`src/rtl/spi_pkg.sv`:
```
// spi_pkg: shared types and constants for the SPI slave.
//   spi_s_state_t : slave FSM states
//   SPI_DATA_W    : default frame length
//   SPI_*_RST     : reset levels of the synchronized SPI pins
package spi_pkg;

    localparam int SPI_DATA_W = 32;

    localparam logic SPI_CS_N_RST = 1'b1;
    localparam logic SPI_SCLK_RST = 1'b0;
    localparam logic SPI_MOSI_RST = 1'b0;

    typedef enum logic [1:0] {
        WAIT_CS = 2'd0,
        IDLE    = 2'd1,
        SHIFT   = 2'd2
    } spi_s_state_t;

endpackage

```
`src/rtl/spi_sync.sv`:
```
// spi_sync: brings one asynchronous pin into the clk domain and detects edges.
//   SYNC_STAGES : synchronizer depth (>= 2)
//   RST_LVL     : value every flop takes in reset
//   clk, rst_n  : system clock, synchronous active-low reset
//   pin         : asynchronous input
//   lvl         : synchronized level
//   rise, fall  : one-cycle edge strobes, from lvl versus the history flop
module spi_sync #(
    parameter int   SYNC_STAGES = 2,
    parameter logic RST_LVL     = 1'b0
) (
    input  logic clk,
    input  logic rst_n,
    input  logic pin,
    output logic lvl,
    output logic rise,
    output logic fall
);

    logic [SYNC_STAGES-1:0] sync_q;
    logic                   hist_q;

    always_ff @(posedge clk) begin
        if (!rst_n) begin
            sync_q <= {SYNC_STAGES{RST_LVL}};
            hist_q <= RST_LVL;
        end else begin
            sync_q <= {sync_q[SYNC_STAGES-2:0], pin};
            hist_q <= sync_q[SYNC_STAGES-1];
        end
    end

    assign lvl  = sync_q[SYNC_STAGES-1];
    assign rise = lvl & ~hist_q;
    assign fall = ~lvl & hist_q;

endmodule

```
`src/rtl/spi_s.sv`:
```
// spi_s: SPI mode-0 slave, MSB first, fixed DATA_W-bit frames framed by cs_n.
// All SPI pins are oversampled in the clk domain.
//   clk, rst_n          : system clock, synchronous active-low reset
//   sclk, cs_n, mosi    : asynchronous SPI pins from the master
//   miso, miso_oe       : slave data out and pad output enable
//   tx_data/valid/ready : one-entry transmit buffer write port
//   rx_data, rx_valid   : last complete received word, one-cycle update strobe
//   frame_err           : pulse, cs_n released mid-frame
//   tx_underrun         : pulse, frame started with the transmit buffer empty
//   busy                : high while shifting a frame
// Build option: SPI_S_ECHO_EN makes an underrun frame send the last received
// word instead of zeros.
//
// state   | meaning
// WAIT_CS | frame done or after reset; wait until cs_n is seen high
// IDLE    | deselected, armed for a cs_n fall
// SHIFT   | frame in progress
module spi_s
    import spi_pkg::*;
#(
    parameter int DATA_W      = SPI_DATA_W,
    parameter int SYNC_STAGES = 2
) (
    input  logic              clk,
    input  logic              rst_n,
    input  logic              sclk,
    input  logic              cs_n,
    input  logic              mosi,
    output logic              miso,
    output logic              miso_oe,
    input  logic [DATA_W-1:0] tx_data,
    input  logic              tx_valid,
    output logic              tx_ready,
    output logic [DATA_W-1:0] rx_data,
    output logic              rx_valid,
    output logic              frame_err,
    output logic              tx_underrun,
    output logic              busy
);

    localparam int CNT_W = $clog2(DATA_W) + 1;

    logic cs_lvl, cs_rise, cs_fall;
    logic sclk_rise, sclk_fall, sclk_lvl_unused;
    logic mosi_lvl, mosi_rise_unused, mosi_fall_unused;

    spi_sync #(.SYNC_STAGES(SYNC_STAGES), .RST_LVL(SPI_CS_N_RST)) u_sync_cs (
        .clk(clk), .rst_n(rst_n), .pin(cs_n),
        .lvl(cs_lvl), .rise(cs_rise), .fall(cs_fall)
    );

    spi_sync #(.SYNC_STAGES(SYNC_STAGES), .RST_LVL(SPI_SCLK_RST)) u_sync_sclk (
        .clk(clk), .rst_n(rst_n), .pin(sclk),
        .lvl(sclk_lvl_unused), .rise(sclk_rise), .fall(sclk_fall)
    );

    spi_sync #(.SYNC_STAGES(SYNC_STAGES), .RST_LVL(SPI_MOSI_RST)) u_sync_mosi (
        .clk(clk), .rst_n(rst_n), .pin(mosi),
        .lvl(mosi_lvl), .rise(mosi_rise_unused), .fall(mosi_fall_unused)
    );

    spi_s_state_t        state;
    logic [CNT_W-1:0]    bit_cnt;
    logic [DATA_W-1:0]   tx_shift;
    // Only DATA_W-1 bits are kept; the last bit goes straight into rx_data.
    logic [DATA_W-2:0]   rx_shift;
    logic [DATA_W-1:0]   buf_data;
    logic                buf_full;
    logic [DATA_W-1:0]   fallback;
    // The cs_n synchronizer resets to "deselected", so right after reset its
    // level is not the real pin yet. warm_q fills with ones until the chain
    // has been flushed with post-reset samples; WAIT_CS does not trust
    // cs_lvl before that, so a select held low through reset is not taken
    // as a fresh frame.
    logic [SYNC_STAGES:0] warm_q;

`ifdef SPI_S_ECHO_EN
    assign fallback = rx_data;
`else
    assign fallback = '0;
`endif

    always_ff @(posedge clk) begin
        if (!rst_n) begin
            state       <= WAIT_CS;
            bit_cnt     <= '0;
            tx_shift    <= '0;
            rx_shift    <= '0;
            rx_data     <= '0;
            rx_valid    <= 1'b0;
            frame_err   <= 1'b0;
            tx_underrun <= 1'b0;
            buf_data    <= '0;
            buf_full    <= 1'b0;
            warm_q      <= '0;
        end else begin
            rx_valid    <= 1'b0;
            frame_err   <= 1'b0;
            tx_underrun <= 1'b0;
            warm_q      <= {warm_q[SYNC_STAGES-1:0], 1'b1};

            // A write needs the buffer empty and a consume needs it full, so
            // the two never collide; a write landing on a frame start is
            // simply kept for the next frame.
            if (tx_valid && !buf_full) begin
                buf_data <= tx_data;
                buf_full <= 1'b1;
            end

            case (state)
                WAIT_CS: begin
                    if (warm_q[SYNC_STAGES] && cs_lvl) begin
                        state <= IDLE;
                    end
                end
                IDLE: begin
                    if (cs_fall) begin
                        state   <= SHIFT;
                        bit_cnt <= '0;
                        if (buf_full) begin
                            tx_shift <= buf_data;
                            buf_full <= 1'b0;
                        end else begin
                            tx_shift    <= fallback;
                            tx_underrun <= 1'b1;
                        end
                    end
                end
                SHIFT: begin
                    if (cs_rise) begin
                        frame_err <= 1'b1;
                        state     <= IDLE;
                    end else if (sclk_rise) begin
                        rx_shift <= {rx_shift[DATA_W-3:0], mosi_lvl};
                        bit_cnt  <= bit_cnt + 1'b1;
                        if (bit_cnt == CNT_W'(DATA_W - 1)) begin
                            rx_data  <= {rx_shift, mosi_lvl};
                            rx_valid <= 1'b1;
                            state    <= WAIT_CS;
                        end
                    end else if (sclk_fall) begin
                        tx_shift <= {tx_shift[DATA_W-2:0], 1'b0};
                    end
                end
                default: state <= WAIT_CS;
            endcase
        end
    end

    // miso is the MSB of a register, so it holds when deselected and is 0 in reset.
    assign miso     = tx_shift[DATA_W-1];
    assign miso_oe  = ~cs_lvl;
    assign tx_ready = ~buf_full;
    assign busy     = (state == SHIFT);

endmodule

```
`config.mk`:
```
export PLATFORM = asap7
export DESIGN_NAME = spi_s
export DESIGN_NICKNAME = d
export VERILOG_FILES = /design/src/rtl/spi_pkg.sv /design/src/rtl/spi_sync.sv /design/src/rtl/spi_s.sv
export SDC_FILE = /design/constraint.sdc
export NUM_CORES = 1
export LEC_CHECK = 0
export ABC_AREA = 1
export BUFFER_PORTS_ARGS = -buffer_cell BUFx2_ASAP7_75t_R
export CAP_MARGIN = 40
export CORE_MARGIN = 1.2
export CORE_UTILIZATION = 40
export CORNER = BC
export CTS_CLUSTER_SIZE = 14
export DETAILED_ROUTE_END_ITERATION = 6
export PLACE_DENSITY_LB_ADDON = 0.3
export SYNTH_ARGS = -nofsm -noshare
export SYNTH_HDL_FRONTEND = slang
export SYNTH_SLANG_ARGS = --single-unit
```
`constraint.sdc`:
```
# times in ps, capacitances in fF
create_clock -name clk -period 540 [get_ports clk]
set_input_delay 81 -clock clk [delete_from_list [all_inputs] [get_ports clk]]
set_output_delay 81 -clock clk [all_outputs]
set_load 0.5 [all_outputs]
```
`asap7_excerpts/config.mk`:
```
# From asap7/config.mk (excerpt)
# A value set with ?= is a default, which the design's own settings replace.
export DONT_USE_CELLS          = *x1p*_ASAP7* *xp*_ASAP7*
export DONT_USE_CELLS          += SDF* ICG*
export IO_PLACER_H             ?= M4
export IO_PLACER_V             ?= M5
export PLACE_DENSITY ?= 0.60
export MIN_ROUTING_LAYER       ?= M2
export MIN_CLK_ROUTING_LAYER   ?= M4
export MAX_ROUTING_LAYER       ?= M7
```
`asap7_excerpts/tech.lef`:
```
# From asap7/lef/asap7_tech_1x_201209.lef (excerpt)
LAYER M1
  TYPE ROUTING ;
  DIRECTION VERTICAL ;
  PITCH 0.036 ;
  WIDTH 0.018 ;
END M1
LAYER M2
  TYPE ROUTING ;
  DIRECTION HORIZONTAL ;
  WIDTH 0.018 ;
  PITCH 0.045 0.036 ;
END M2
LAYER M3
  TYPE ROUTING ;
  DIRECTION VERTICAL ;
  PITCH 0.036 ;
  WIDTH 0.018 ;
END M3
LAYER M4
  TYPE ROUTING ;
  DIRECTION HORIZONTAL ;
  PITCH 0.048 ;
  WIDTH 0.024 ;
END M4
LAYER M5
  TYPE ROUTING ;
  DIRECTION VERTICAL ;
  PITCH 0.048 ;
  WIDTH 0.024 ;
END M5
LAYER M6
  TYPE ROUTING ;
  DIRECTION HORIZONTAL ;
  PITCH 0.064 ;
  WIDTH 0.032 ;
END M6
LAYER M7
  TYPE ROUTING ;
  DIRECTION VERTICAL ;
  PITCH 0.064 ;
  WIDTH 0.032 ;
  TYPE ROUTING ;
  DIRECTION VERTICAL ;
END M7
# From asap7/lef/asap7sc7p5t_28_R_1x_220121a.lef (excerpt)
SITE asap7sc7p5t
  CLASS CORE ;
  SIZE 0.054 BY 0.270 ;
END asap7sc7p5t
```
`asap7_excerpts/setRC.tcl`:
```
# From asap7/setRC.tcl (excerpt)
# Resistance in kohm and capacitance in fF, per um of wire. Final timing uses extracted values instead.
set_layer_rc -layer M2 -resistance 4.62311E-02 -capacitance 1.84542E-01
set_layer_rc -layer M3 -resistance 3.63251E-02 -capacitance 1.53955E-01
set_layer_rc -layer M4 -resistance 2.03083E-02 -capacitance 1.89434E-01
set_layer_rc -layer M5 -resistance 1.93005E-02 -capacitance 1.71593E-01
set_layer_rc -layer M6 -resistance 1.18619E-02 -capacitance 1.76146E-01
set_layer_rc -layer M7 -resistance 1.25311E-02 -capacitance 1.47030E-01
set_wire_rc -signal -resistance 3.23151E-02 -capacitance 1.73323E-01
set_wire_rc -clock -resistance 5.13971E-02 -capacitance 1.44549E-01
```
`asap7_excerpts/cells.lib`:
```
/* Parts of the Liberty data used for synthesis and timing (excerpt, values as in the source). It
   holds, for a selection of cell families, the type with the most total area after synthesis of run
   1. Some cells of the worst setup path after layout of run 1 are included. Delay tables are given
   for some arcs of that path, cut to the rows and columns near its slews and loads. All files have
   the units and conditions of the first. Everything else is left out. */
/* asap7/lib/NLDM/asap7sc7p5t_AO_RVT_FF_nldm_211120.lib.gz */
library (asap7sc7p5t_AO_RVT_FF_nldm_211120) {
  delay_model : table_lookup;
  capacitive_load_unit (1,ff);
  leakage_power_unit : "1pW";
  time_unit : "1ps";
  voltage_unit : "1V";
  nom_temperature : 0;
  nom_voltage : 0.77;
  operating_conditions (PVT_0P77V_0C) {
    process : 1;
    temperature : 0;
    voltage : 0.77;
  }
  lu_table_template (delay_template_7x7_x1) {
    variable_1 : input_net_transition;
    variable_2 : total_output_net_capacitance;
  }
  cell (AOI211x1_ASAP7_75t_R) {
    area : 0.17496;
    leakage_power () {
      value : 49.4074;
    }
    pin (Y) {
      direction : output;
      function : "(!A1 * !B * !C) + (!A2 * !B * !C)";
    }
    pin (A1) {
      direction : input;
      capacitance : 0.91577;
    }
    pin (A2) {
      direction : input;
      capacitance : 0.997;
    }
    pin (B) {
      direction : input;
      capacitance : 0.975073;
    }
    pin (C) {
      direction : input;
      capacitance : 1.05968;
    }
  }
  cell (AOI21x1_ASAP7_75t_R) {
    area : 0.11664;
    pin (Y) {
      direction : output;
      function : "(!A1 * !B) + (!A2 * !B)";
      timing () {
        related_pin : "A1";
        timing_sense : negative_unate;
        timing_type : combinational;
        cell_rise (delay_template_7x7_x1) {
          index_1 ("10, 20, 40");
          index_2 ("0.36, 0.72, 1.44");
          values ( \
            "6.90835, 8.06032, 10.0689", \
            "8.19471, 9.52115, 11.8893", \
            "10.0914, 11.7436, 14.5985" \
          );
        }
      }
    }
    pin (A1) {
      direction : input;
      capacitance : 1.23979;
    }
    pin (A2) {
      direction : input;
      capacitance : 1.08977;
    }
    pin (B) {
      direction : input;
      capacitance : 1.24162;
    }
  }
}
/* asap7/lib/NLDM/asap7sc7p5t_OA_RVT_FF_nldm_211120.lib.gz */
library (asap7sc7p5t_OA_RVT_FF_nldm_211120) {
  cell (OAI21x1_ASAP7_75t_R) {
    area : 0.11664;
    leakage_power () {
      value : 91.5746;
    }
    pin (Y) {
      direction : output;
      function : "(!A1 * !A2) + (!B)";
    }
    pin (A1) {
      direction : input;
      capacitance : 1.23921;
    }
    pin (A2) {
      direction : input;
      capacitance : 1.07892;
    }
    pin (B) {
      direction : input;
      capacitance : 1.37889;
    }
  }
}
/* asap7/lib/NLDM/asap7sc7p5t_SIMPLE_RVT_FF_nldm_211120.lib.gz */
library (asap7sc7p5t_SIMPLE_RVT_FF_nldm_250407) {
  lu_table_template (delay_template_7x7) {
    variable_1 : input_net_transition;
    variable_2 : total_output_net_capacitance;
  }
  cell (NAND2x2_ASAP7_75t_R) {
    area : 0.1458;
    pin (Y) {
      direction : output;
      function : "(!A) + (!B)";
      timing () {
        related_pin : "A";
        timing_sense : negative_unate;
        timing_type : combinational;
        cell_rise (delay_template_7x7) {
          index_1 ("10, 20, 40");
          index_2 ("2.88, 5.76, 11.52");
          values ( \
            "11.3785, 15.3199, 23.0438", \
            "14.6549, 18.7669, 26.515", \
            "19.5022, 24.8643, 33.517" \
          );
        }
      }
    }
    pin (A) {
      direction : input;
      capacitance : 2.09909;
    }
    pin (B) {
      direction : input;
      capacitance : 2.22176;
    }
  }
  cell (NOR2x1_ASAP7_75t_R) {
    area : 0.08748;
    cell_leakage_power : 45.8729;
    leakage_power () {
      value : 45.8729;
    }
    pin (Y) {
      direction : output;
      function : "(!A * !B)";
    }
    pin (A) {
      direction : input;
      capacitance : 1.08944;
    }
    pin (B) {
      direction : input;
      capacitance : 1.10419;
    }
  }
  cell (NOR2x2_ASAP7_75t_R) {
    area : 0.1458;
    pin (Y) {
      direction : output;
      function : "(!A * !B)";
      timing () {
        related_pin : "A";
        timing_sense : negative_unate;
        timing_type : combinational;
        cell_fall (delay_template_7x7) {
          index_1 ("20, 40");
          index_2 ("2.88, 5.76, 11.52, 23.04");
          values ( \
            "13.02, 16.8879, 23.7455, 37.2477", \
            "16.8085, 21.8272, 29.9906, 43.7167" \
          );
        }
      }
    }
    pin (A) {
      direction : input;
      capacitance : 2.10831;
    }
    pin (B) {
      direction : input;
      capacitance : 2.22658;
    }
  }
}
/* asap7/lib/NLDM/asap7sc7p5t_SEQ_RVT_FF_nldm_220123.lib */
library (asap7sc7p5t_SEQ_RVT_FF_nldm_220123) {
  lu_table_template (delay_template_7x7) {
    variable_1 : input_net_transition;
    variable_2 : total_output_net_capacitance;
  }
  cell (DFFHQNx1_ASAP7_75t_R) {
    area : 0.2916;
    leakage_power () {
      value : 150.698;
    }
    pin (QN) {
      direction : output;
      function : "IQN";
      timing () {
        related_pin : "CLK";
        timing_sense : non_unate;
        timing_type : rising_edge;
        cell_rise (delay_template_7x7) {
          index_1 ("5, 10, 20");
          index_2 ("2.88, 5.76");
          values ( \
            "42.5329, 51.6495", \
            "44.0722, 53.2093", \
            "46.6707, 55.7888" \
          );
        }
      }
    }
    pin (CLK) {
      direction : input;
      capacitance : 0.52201;
    }
    pin (D) {
      direction : input;
      capacitance : 0.62135;
    }
    ff (IQN,IQNN) {
      clocked_on : "CLK";
      next_state : "!D";
    }
  }
}
```
-- Yosys cells after proc, flatten, opt, wreduce, memory -nomap -nowiden
Cells that the tools add are included.
- add/sub/neg operators: 1
- multipliers: 0
- divide/modulo/power cells: 0
- $lt $le $gt $ge: 0
- eq/ne operators: 11
- shift-type cells: 0
- mux-type cells: 24
- bitwise operators: 13
- reduce and logical (&&, ||, !) cells: 13
- operators by type and width (cell ; count):
    32-bit two-way mux ; 5
    32-bit one-hot mux with 2 select lines ; 1
    6-bit two-way mux ; 3
    6-bit one-hot mux with 2 select lines ; 1
    4-bit AND reduction ; 3
    2-bit two-way mux ; 5
    1-bit NOT ; 9
    1-bit two-way mux ; 8
    2-bit inequality test (second input constant) ; 4
    6-bit by 1-bit adder with 6-bit output (second input constant) ; 1
    6-bit by 5-bit == test with 1-bit output (second input constant) ; 1
    3-bit by 1-bit inequality test with 1-bit output (second input constant) ; 2
    2-bit one-hot mux with 3 select lines ; 1
    3-bit AND reduction ; 2
    5-bit AND reduction ; 1
    1-bit AND ; 4
    2-bit by 1-bit inequality test with 1-bit output (second input constant) ; 2
    4-bit OR reduction ; 1
    2-bit by 1-bit == test with 1-bit output (second input constant) ; 1
    2-bit == test (second input constant) ; 1
    1-bit logical AND ; 2
    2-bit logical NOT ; 1
    2-bit AND reduction ; 1
    2-bit nonzero test ; 1
    1-bit logical NOT ; 1
- bits in registers: 150
- latch bits: 0
- memory bits (writable): 0
- bits in read-only memories: 0
- output and inout port bits: 39
- word-level logic and storage cells: 79
- memories kept: 0

-- Longest topological paths before layout
Gate-level depths: netlist of run 1.
- word-level depth: 6
- depth in mapped cells: 8

-- Hierarchy
A second synthesis of run 1 with hierarchy kept.
- cell total of the unflattened synthesis: 866
- area total of the unflattened synthesis: 111.187 um^2
- by module, submodules not included (module ; times used ; cells an instance ; area each (um^2) ; sequential area each (um^2)):
    spi_s ; 1 ; 833 ; 106.551 ; 41.407
    spi_sync ; 3 ; 11 ; 1.545 ; 0.875

-- Least setup slack after synthesis of run 1
No wires, ideal clock.
- path kind: in2reg
- start point: input port rst_n
- end point: register bit_cnt[1]
- setup time: 13.9 ps
- arrival time: 185.4 ps
- required time: 526.1 ps
- setup slack: 340.8 ps
- cell stages on the path: 5
- cells stage by stage: BUFx2 INVx1 BUFx2 BUFx2 AOI21x1
- RTL lines (what ; RTL line ; RTL):
    start: declaration ; spi_s.sv:25 ; input logic rst_n,
    end signal: assignment ; spi_s.sv:135 ; bit_cnt <= bit_cnt + 1'b1;
    end: declaration ; spi_s.sv:63 ; logic [CNT_W-1:0] bit_cnt;
No word-level cell between the ends.

-- Worst setup path after layout of run 1
- start point: register bit_cnt[0]
- end point: register rx_data[4]
- longest elaborated chain between the ends: 2
- RTL lines (what ; RTL line ; RTL):
    6-bit by 5-bit == test with 1-bit output ; spi_s.sv:136 ; if (bit_cnt == CNT_W'(DATA_W - 1)) begin
    4-bit AND reduction (no line) ; - ;
    end signal: assignment ; spi_s.sv:137 ; rx_data <= {rx_shift, mosi_lvl};
    end: declaration ; spi_s.sv:34 ; output logic [DATA_W-1:0] rx_data,
Every way passes these cells.
A chain may end at the register's enable or synchronous reset.

-- Use of the excerpt's cells after synthesis of run 1
- instances and area (cell ; count ; total area (um^2)):
    DFFHQNx1 ; 150 ; 43.740
    NOR2x1 ; 113 ; 9.885
    NOR2x2 ; 63 ; 9.185
    OAI21x1 ; 70 ; 8.165
    AOI211x1 ; 32 ; 5.599
    AOI21x1 ; 43 ; 5.016
    NAND2x2 ; 3 ; 0.437
    other types (19) ; 338 ; 28.314
    total ; 812 ; 110.341

-- Slew, load and delay along the final worst setup path of run 1
With extracted wires. A load is pins plus wire; the timer also models wire resistance, so a delay can differ from the table's value at that load.
- path kind: reg2reg
- launch clock arrival: 61.3 ps
- arcs (cell ; arc ; edges ; wire delay to the input (ps) ; slew at the input (ps) ; fanout ; output load (fF) ; arc delay (ps) ; output arrival (ps)):
    DFFHQNx1 ; CLK to QN ; rise to rise ; 0.0 ; 13.6 ; 3 ; 3.93 ; 48.2 ; 109.5
    NOR2x2 ; A to Y ; rise to fall ; 0.2 ; 32.6 ; 5 ; 6.18 ; 20.4 ; 130.1
    NAND2x2 ; A to Y ; fall to rise ; 0.6 ; 25.0 ; 3 ; 4.12 ; 17.7 ; 148.4
    NOR2x2 ; B to Y ; rise to fall ; 0.2 ; 20.9 ; 36 ; 50.41 ; 61.9 ; 210.6
    INVx2 ; A to Y ; fall to rise ; 7.5 ; 146.3 ; 32 ; 41.34 ; 101.1 ; 319.3
    OAI21x1 ; A2 to Y ; rise to fall ; 10.5 ; 162.7 ; 1 ; 1.31 ; 17.6 ; 347.4
    AOI21x1 ; A1 to Y ; fall to rise ; 0.1 ; 28.7 ; 1 ; 0.66 ; 10.2 ; 357.7
- arrival time: 357.8 ps
- required time: 588.8 ps
- setup slack: 231.0 ps

==> results of run 1 <==
-- through the flow --
stage                     cells  utilization, %
after global routing        992            45.9
after detailed placement    960            43.4
final                       992            45.9
after global placement      955            42.8
after floorplan             812               -
after CTS                   992            45.9
-- logic make-up (layout without fill, tap and decap cells) --
kind of cell    Yosys count  in the layout  share of synthesized area [%]
simple gates            274            274                           27.4
compound gates          212            212                           23.2
buf+inv                 176            236                           9.75
flops                   150            150                           39.6
-- registers in the layout, indices dropped and copies added (netlist names) --
register / flops
bit_cnt: 6
buf_data: 32
buf_full: 1
frame_err: 1
rx_data: 32
rx_shift: 31
rx_valid: 1
state: 2
tx_shift: 32
tx_underrun: 1
u_sync_cs.hist_q: 1
u_sync_cs.sync_q: 2
u_sync_mosi.sync_q: 2
u_sync_sclk.hist_q: 1
u_sync_sclk.sync_q: 2
warm_q: 3
-- Yosys cell counts (2+ instances only) --
master    instances  area, µm²
AOI211x1         32       5.60
OA21x2            2      0.204
OAI21x1          70       8.16
BUFx12f           3      0.787
AND3x1            4      0.350
NAND2x1          49       4.29
BUFx3            10      0.875
NOR2x2           63       9.19
AO21x1           33       2.89
DFFHQNx1        150       43.7
NAND3x1          33       5.29
BUFx2            38       2.77
OA211x2          32       3.73
BUFx6f            3      0.437
BUFx4f            6      0.700
NOR2x1          113       9.89
INVx2             3      0.175
AOI21x1          43       5.02
NAND2x2           3      0.437
AND2x2            6      0.525
INVx1           111       4.86
-- metal layers --
metal,vias to the layer above,wire (µm),global-route usage (%)
M7,-,0,0
M6,0,0,0
M5,0,58,1.96
M4,62,94,1.97
M3,178,824,11.5
M2,3456,739,14.0
M1,2681,-,-
-- how the worst min path moves through the flow --
stage	endpoint	cells past startpoint
after global placement	u_sync_cs.sync_q[1]	1
after CTS	u_sync_sclk.sync_q[0]	2
after detailed placement	u_sync_cs.sync_q[1]	1
final	u_sync_sclk.sync_q[0]	2
after global routing	u_sync_sclk.sync_q[0]	2
after floorplan	u_sync_cs.sync_q[1]	1
-- power breakdown --
group          internal (mW)  switching [mW]  leakage (nW)
Clock                  0.230           0.223          5.45
Sequential             0.434          0.0103          24.5
Combinational         0.0308          0.0416          43.3
Total                  0.695           0.275          73.2
-- final cells by class --
type                    count  area, µm²  area share (%)
well taps                 120       3.50            2.84
repair buffers             88       7.87            6.40
multi-input cells         486       56.0            45.5
flip-flops and latches    150       43.7            35.6
clock inverters            14       2.90            2.36
clock buffers              18       3.81            3.09
inverters                 116       5.21            4.23
==> key figures, run 1 <==
Placement
  – Post-place setup slack: 234 ps
  – GP Congestion: a little over 0.5
  – Post-DP HPWL: between 1000 and 1500 µm
  – Dpl cell area: 116 µm²
  – Port buffer count: 76

Floorplanning
  – Initial Util: between 40% and 50%
  – FP Rows: 60
  – Total Die Area: 361 µm²
  – Die Ht: between 15 and 20 µm
  – Ports: 77
  – Total core area: approximately 270 µm²
  – Die W: 19.0 µm

Clock network
  – # resized after CTS: 0
  – Worst-Skew Late Latency: approximately 64 ps
  – CTS H-tree lvls: 4
  – Post-CTS Setup Bufs: 0
  – Clock Sink Count: 150
  – CTS tree: done
  – CTS max path bufs: 2
  – Root buffer cell: BUFx4
  – Num CTS Buffers: 17
  – Worst-path clk slew: ~15 ps
  – Post-CTS Hold Buffers: 0

Critical path
  – WP buf/inv: 1
  – WP data arrival: 358 ps
  – Worst r2r src: bit_cnt[0]
  – FF-to-FF End: rx_data[4]
  – Slowest cell on the critical path: INVx2
  – Worst setup path startpoint: bit_cnt[0]
  – Critical Path RT: 589 ps
  – Worst path top cell family by delay: buffers and inverters
  – Crit path to: rx_data[4]
  – R2R cell count: 6
  – Reg-to-reg slack, setup: approximately 230 ps
  – Crit path cell chain: NOR2x2 > NAND2x2 > NOR2x2 > INVx2 > OAI21x1 > AOI21x1
  – WP depth: 6
  – Crit path top cell by count: NOR2x2
  – Crit path largest cell delay: 101 ps
  – Worst-path fanout max: 36
  – CP Capture Type: flip-flop
  – Startpoint types: flip-flop
  – Worst setup path category: reg2reg

STA
  – Final hold violation count: 0
  – Period utilization: between 50% and 60%
  – Period minus WS final: 309 ps
  – Slew margin rel.: between 40% and 50%
  – Setup Skew: 5.13 ps
  – Slew Limit Fails: 0
  – RSZ-0062 raised after global routing: false
  – Max Clk Rate: roughly 3200 MHz
  – Hold slack: 27.9 ps
  – Final setup fails: 0
  – Setup tns final: 0 ps
  – Worst slew pin tran: 173 ps
  – Min setup slack post-route: between 200 and 250 ps

Power
  – Peak VDD IR: between 6000 and 7000 µV
  – Overall Power: 0.970 mW
  – Pwr Density: 7880 mW/mm²
  – Pleak: ~73 nW

Min path
  – Hold Startpoint: sclk
  – Hold Crit Class: in2reg

Layout
  – Fillcell total: 1324
  – Post-route cell area: approximately 120 µm²
  – Area Overhead vs Synth: 11.5%
  – Final net count: around 900
  – Ant diodes: 0
  – Commonest non-fill, non-tap cell in the layout: DFFHQNx1
  – Share of cells above drive strength 1: 27.1%
  – Leading cell types in the layout, fill and taps excluded: 150 x DFFHQNx1, 113 x NOR2x1, 110 x INVx1

Synth
  – Mean Syn Cell Area: 0.136 µm²
  – Sequential area share after synthesis: 39.6%
  – Syn. warnings: 1
  – Netlist cell types: 26
  – Ys flop type: DFFHQNx1
  – Post-Syn Area: 110 µm²
  – Ys async rst share: 0%
  – Mapped Cells: 812
  – Seq cells post-synth: 150
  – Net count after synthesis: 850

GRT
  – GR Overflow Total: 0
  – Largest net degree at the start of global routing: 52
  – First-pass GRT wire length: 2890 µm
  – Gr usage total: 6.00%
  – Number of global-route vias before repair: 6196

Detailed routing
  – First DRT Iteration DRCs: 99
  – Detail-routed net length per standard cell: 1.73 µm
  – Post-route ant nets: 0
  – Via Count: 6377
  – Final wirelength: 1720 µm
  – Number of remaining DRC errors: 0
  – First drt pass iteration count: 3
  – Routed vias/inst: 6.43

Outcome
  – Status: completed

Flow run
  – Max cap viols: 0
Power figures use the tool's default switching activity.
==> run 2: changes to the inputs <==
==> constraint.sdc (replaced) <==
# times in ps, capacitances in fF
create_clock -name clk -period 260 [get_ports clk]
set_input_delay 39 -clock clk [delete_from_list [all_inputs] [get_ports clk]]
set_output_delay 39 -clock clk [all_outputs]
set_load 0.5 [all_outputs]
==> run 2 against run 1 <==
  * Routed wire length up 3.2%
  * Worst hold slack worse by 21 ps
  * Sequential share of layout area is 0.97 points lower
  * Cell count increased by 5.0%
  * Combinational power increased by 120%
  * Global-route usage is 0.22 points higher
  * Worst setup slack worse by 190 ps
  * Count of clock-buffer cells in the layout increased by 5
  * First-iteration DRC count up 72%
  * Design area rose by 2.8%
  * Flip-flop and latch count is the same
  * Non-clock buffer count is 50 higher
  * Highest routed layer unchanged
==> key figures, run 2 (synthesized netlist as in run 1, its figures left out) <==
STA
  – Slew margin rel.: 51.7%
  – Max Clk Rate: 4620 MHz
  – Setup Skew: 4.10 ps
  – Period minus WS final: around 220 ps
  – Final setup fails: 0
  – RSZ-0062 raised after global routing: false
  – Setup tns final: 0 ps
  – Hold slack: 6.79 ps
  – Period utilization: 83.2%
  – Final hold violation count: 0
  – Min setup slack post-route: approximately 44 ps
  – Slew Limit Fails: 0
  – Worst slew pin tran: roughly 150 ps

Layout
  – Commonest non-fill, non-tap cell in the layout: DFFHQNx1
  – Final Util: 47.2%
  – Sequential Area: 43.7 µm²
  – Leading cell types in the layout, fill and taps excluded: 150 x DFFHQNx1, 114 x BUFx2, 113 x NOR2x1
  – Largest regs: buf_data: 32 flops, rx_data: 32 flops, tx_shift: 32 flops
  – Ant diodes: 0
  – Fillcell total: 1352
  – Post-route cell area: 126 µm²
  – Share of cells above drive strength 1: 31.0%
  – Non-Filler Instances: 1042
  – Area Overhead vs Synth: 14.6%
  – Multi-input gate area: 56.0 µm²
  – Final net count: roughly 950

Clock network
  – CTS tree: done
  – CTS H-tree lvls: 4
  – # resized after CTS: 0
  – Worst-Skew Late Latency: 63 ps
  – CTS max path bufs: 2
  – Clock Sink Count: 150
  – Post-CTS Setup Bufs: 0
  – Root buffer cell: BUFx4
  – Worst-path clk slew: 13 ps
  – Num CTS Buffers: 17
  – Post-CTS Hold Buffers: 38

Power
  – Peak VDD IR: 7110 µV
  – Pleak: 75.3 nW
  – Pwr Density: 16200 mW/mm²
  – Clock group share of total power: approximately 47%
  – Switching power: between 0.5 and 0.6 mW
  – P_int: 1.54 mW
  – Comb pwr share: about 7.8%
  – Overall Power: 2.05 mW
  – Sequential power share: 45.0%
  – Sw frac: 25.0%

Detailed routing
  – M3 wire length: between 800 and 900 µm
  – First drt pass iteration count: 4
  – Detail-routed net length per standard cell: 1.70 µm
  – First DRT Iteration DRCs: 170
  – Routed wl M4: 99 µm
  – Via Count: ~6600
  – Number of remaining DRC errors: 0
  – Final wirelength: 1770 µm
  – Routed vias/inst: 6.34
  – Post-route ant nets: 0
  – Wl on M2: 787 µm

Floorplanning
  – Die Ht: approximately 19 µm
  – Total Die Area: 361 µm²
  – Initial Util: 41.2%
  – FP Rows: 60
  – Ports: 77
  – Die W: 19.0 µm
  – Total core area: 268 µm²

Placement
  – Post-place setup slack: just over 40 ps
  – GP Congestion: 0.536
  – Dpl cell area: 117 µm²
  – Port buffer count: 76
  – Dpl cells: 972
  – Post-DP HPWL: 1160 µm

Critical path
  – Worst-path fanout max: 21
  – Startpoint types: flip-flop
  – Crit path cell chain: BUFx3 > BUFx2
  – Worst setup path category: reg2out
  – Slowest cell on the critical path: DFFHQNx1
  – R2R cell count: 7
  – WP data arrival: 177 ps
  – Crit path largest cell delay: 48 ps
  – CP Capture Type: output pin
  – Critical Path RT: 221 ps

GRT
  – GR Overflow Total: 0
  – Gr usage total: 6.22%
  – Number of global-route vias before repair: around 6500
  – First-pass GRT wire length: 3000 µm
  – Largest net degree at the start of global routing: 74

Flow run
  – Max cap viols: 0

Min path
  – Hold Crit Class: in2reg
  – Worst hold stages: 3

Outcome
  – Status: completed
==> run 2: changes by cell type in the layout (fill, tap and decap cells not counted), sizes merged <==
cell,change
BUF,+55
INV,-5
==> run 2: layout make-up <==
cell class,count,share of cell area [%]
clock buffers,23,3.91
clock inverters,9,1.65
inverters,116,4.12
multi-input cells,486,44.3
flip-flops and latches,150,34.6
well taps,120,2.77
repair buffers,138,8.69
==> run 2: power by group through the flow <==
| stage | clock [mW] | combinational (mW) | sequential [mW] |
|---|---|---|---|
| global route | 1.01 | 0.168 | 0.925 |
| CTS | 0.982 | 0.161 | 0.925 |
| detailed placement | 0 | 0.148 | 0.952 |
| global placement | 0 | 0.148 | 0.952 |
| floorplan | 0 | 0.128 | 0.949 |
| finish | 0.969 | 0.160 | 0.924 |
==> run 2: critical path: cells and delay by family (launching register included) <==
family	cells	cell delay (ps)
DFF	1	48
buffers and inverters	2	62
==> run 2: routing by layer <==
metal / vias to the layer above / track usage [%] / share of wire, %
M2: 3567 / 14.8 / 44
M1: 2781 / - / -
M3: 197 / 11.7 / 47
M7: - / 0 / 0
M6: 0 / 0 / 0
M5: 0 / 1.90 / 3.3
M4: 61 / 2.08 / 5.6
==> run 2: final timing paths <==
check,from,end,slack (ps)
hold / removal,rst_n,warm_q[2],7
setup / recovery,buf_full,tx_ready,44
hold reg to reg,u_sync_cs.sync_q[0],u_sync_cs.sync_q[1],31
setup reg to reg,u_sync_cs.sync_q[1],tx_shift[20],44
==> run 3: changes to the inputs <==
==> constraint.sdc (replaced) <==
# times in ps, capacitances in fF
create_clock -name clk -period 200 [get_ports clk]
set_input_delay 30 -clock clk [delete_from_list [all_inputs] [get_ports clk]]
set_output_delay 30 -clock clk [all_outputs]
set_load 0.5 [all_outputs]
==> run 3 against run 2 <==
  * Clock skew rose by 1.6 ps
  * Utilization rose by 1.5 points
  * Sequential power grew 30%
  * Critical path depth increased by 4
  * Via count up 1.9%
  * Count of clock-buffer cells in the layout down 5
  * Total power up 23%
  * Critical path type is now reg2reg
  * Die area unchanged
  * First-iteration DRC count shrank 16%
==> key figures, run 3 (synthesized netlist as in run 1, its figures left out) <==
Critical path
  – Worst r2r src: state[0]
  – Slowest cell on the critical path: DFFHQNx2
  – CP Capture Type: flip-flop
  – R2R cell count: 6
  – Worst-path fanout max: 25
  – FF-to-FF End: rx_shift[6]
  – Worst setup path category: reg2reg
  – Crit path cell chain: NAND2x2 > NOR2x1 > NAND2x2 > BUFx6f > NOR2x1 > AOI211x1
  – WP data arrival: 242 ps
  – Reg-to-reg slack, setup: 7 ps
  – Critical Path RT: 248 ps
  – Crit path largest cell delay: 53 ps
  – WP buf/inv: 1
  – Startpoint types: flip-flop
  – Worst path top cell family by delay: simple AND/OR/NAND/NOR gates

Placement
  – GP Congestion: 0.531
  – Port buffer count: 76
  – Post-place setup slack: around 5.3 ps
  – Post-DP HPWL: around 1200 µm
  – Dpl cells: 982

STA
  – Slew margin rel.: 65.8%
  – Setup Skew: 5.70 ps
  – Final hold violation count: 0
  – Min setup slack post-route: about 6.6 ps
  – Period utilization: 96.7%
  – Final setup fails: 0
  – Setup tns final: 0 ps
  – Worst slew pin tran: 109 ps
  – Period minus WS final: ~190 ps
  – RSZ-0062 raised after global routing: false
  – Hold slack: a little under 4 ps
  – Max Clk Rate: 5170 MHz
  – Slew Limit Fails: 0

Layout
  – Fillcell total: 1334
  – Sequential Area: 43.8 µm²
  – Leading cell types in the layout, fill and taps excluded: 150 x BUFx2, 148 x DFFHQNx1, 113 x NOR2x1
  – Ant diodes: 0
  – Non-Filler Instances: 1089
  – Share of cells above drive strength 1: 34.6%
  – Area Overhead vs Synth: 18.3%
  – Commonest non-fill, non-tap cell in the layout: BUFx2
  – Final net count: just under 1000
  – Multi-input gate area: 56.0 µm²
  – Largest regs: buf_data: 32 flops, rx_data: 32 flops, tx_shift: 32 flops

Floorplanning
  – FP Rows: 60
  – Total core area: roughly 270 µm²
  – Die Ht: approximately 19 µm
  – Initial Util: 41.2%
  – Ports: between 70 and 80
  – Total Die Area: 361 µm²
  – Die W: around 19 µm

Detailed routing
  – First drt pass iteration count: 3
  – First DRT Iteration DRCs: roughly 140
  – Via Count: just under 7000
  – Final wirelength: 1800 µm
  – Post-route ant nets: 0
  – Routed vias/inst: a little over 6
  – M3 wire length: ~840 µm
  – Wl on M2: 805 µm
  – Routed wl M4: 87 µm
  – Detail-routed net length per standard cell: 1.65 µm
  – Number of remaining DRC errors: 0

GRT
  – Largest net degree at the start of global routing: 66
  – First-pass GRT wire length: 3060 µm
  – Number of global-route vias before repair: 6605
  – GR Overflow Total: 0
  – Gr usage total: around 6.3%

Power
  – Pleak: 78.9 nW
  – Peak VDD IR: 10400 µV
  – Pwr Density: 19400 mW/mm²

Clock network
  – CTS max path bufs: 2
  – Root buffer cell: BUFx4
  – CTS tree: done
  – Worst-Skew Late Latency: roughly 65 ps
  – CTS H-tree lvls: 4
  – Num CTS Buffers: 17
  – Clock Sink Count: 150
  – Worst-path clk slew: 13 ps

Outcome
  – Status: completed

Flow run
  – Max cap viols: 0

Min path
  – Worst hold stages: 3
  – Hold endpoint: warm_q[0]
  – Hold Crit Class: in2reg
  – Hold Startpoint: rst_n
run 3: changes by cell type in the layout (fill, tap and decap cells not counted), sizes merged:
cell | previous run | this run
BUF | 161 | 203
INV | 120 | 122
CKINVDC | 5 | 8
run 3: per-stage QoR:
stage	util, %	cell area (µm²)	power [mW]
6_report	48.8	131	2.53
5_1_grt	48.8	131	2.59
4_1_cts	48.7	130	2.55
3_5_place_dp	44.2	118	1.44
3_3_place_gp	44.2	118	1.44
2_1_floorplan	-	110	1.40
run 3: metal layers:
layer	vias to the layer above	GRT usage, %	share of wire, %
M1	2875	-	-
M4	63	1.99	4.8
M6	0	0	0
M3	183	11.7	47
M7	-	0	0
M2	3608	15.4	45
M5	0	2.09	3.6
run 3: worst max-delay path by stage:
| stage | start | depth (start not counted) | slack [ps] | to |
|---|---|---|---|---|
| after floorplan | u_sync_cs.sync_q[1] | 8 | 13 | tx_shift[4] |
| after global placement | state[0] | 6 | 6 | rx_shift[22] |
| after detailed placement | state[0] | 6 | 5 | rx_shift[24] |
| after CTS | buf_full | 2 | 2 | tx_ready |
| after global routing | state[0] | 3 | 0.2 | busy |
| final | state[0] | 6 | 7 | rx_shift[6] |
run 3: repair_timing:
| item | in CTS | in global routing |
|---|---|---|
| endpoints found under the setup margin | 2 | 12 |
| endpoints found under the hold margin | 37 | 1 |
| gates resized for setup | 5 | 2 |
| setup buffers | 0 | 1 |
| hold buffers | 73 | 1 |
run 3: worst min-delay path: stages:
cell and delay, ps:
BUFx2 10, BUFx2 17, BUFx3 21
run 3: power breakdown:
part           switching (mW)  internal, mW
Combinational           0.122         0.109
Clock                   0.552         0.549
Sequential             0.0278          1.17
Total                   0.701          1.83
run 3: area by class of cell:
type	instances	area share [%]
inverters	116	3.99
multi-input cells	486	42.9
flip-flops and latches	150	33.5
clock buffers	18	2.67
clock inverters	14	2.48
repair buffers	185	11.8
well taps	120	2.68
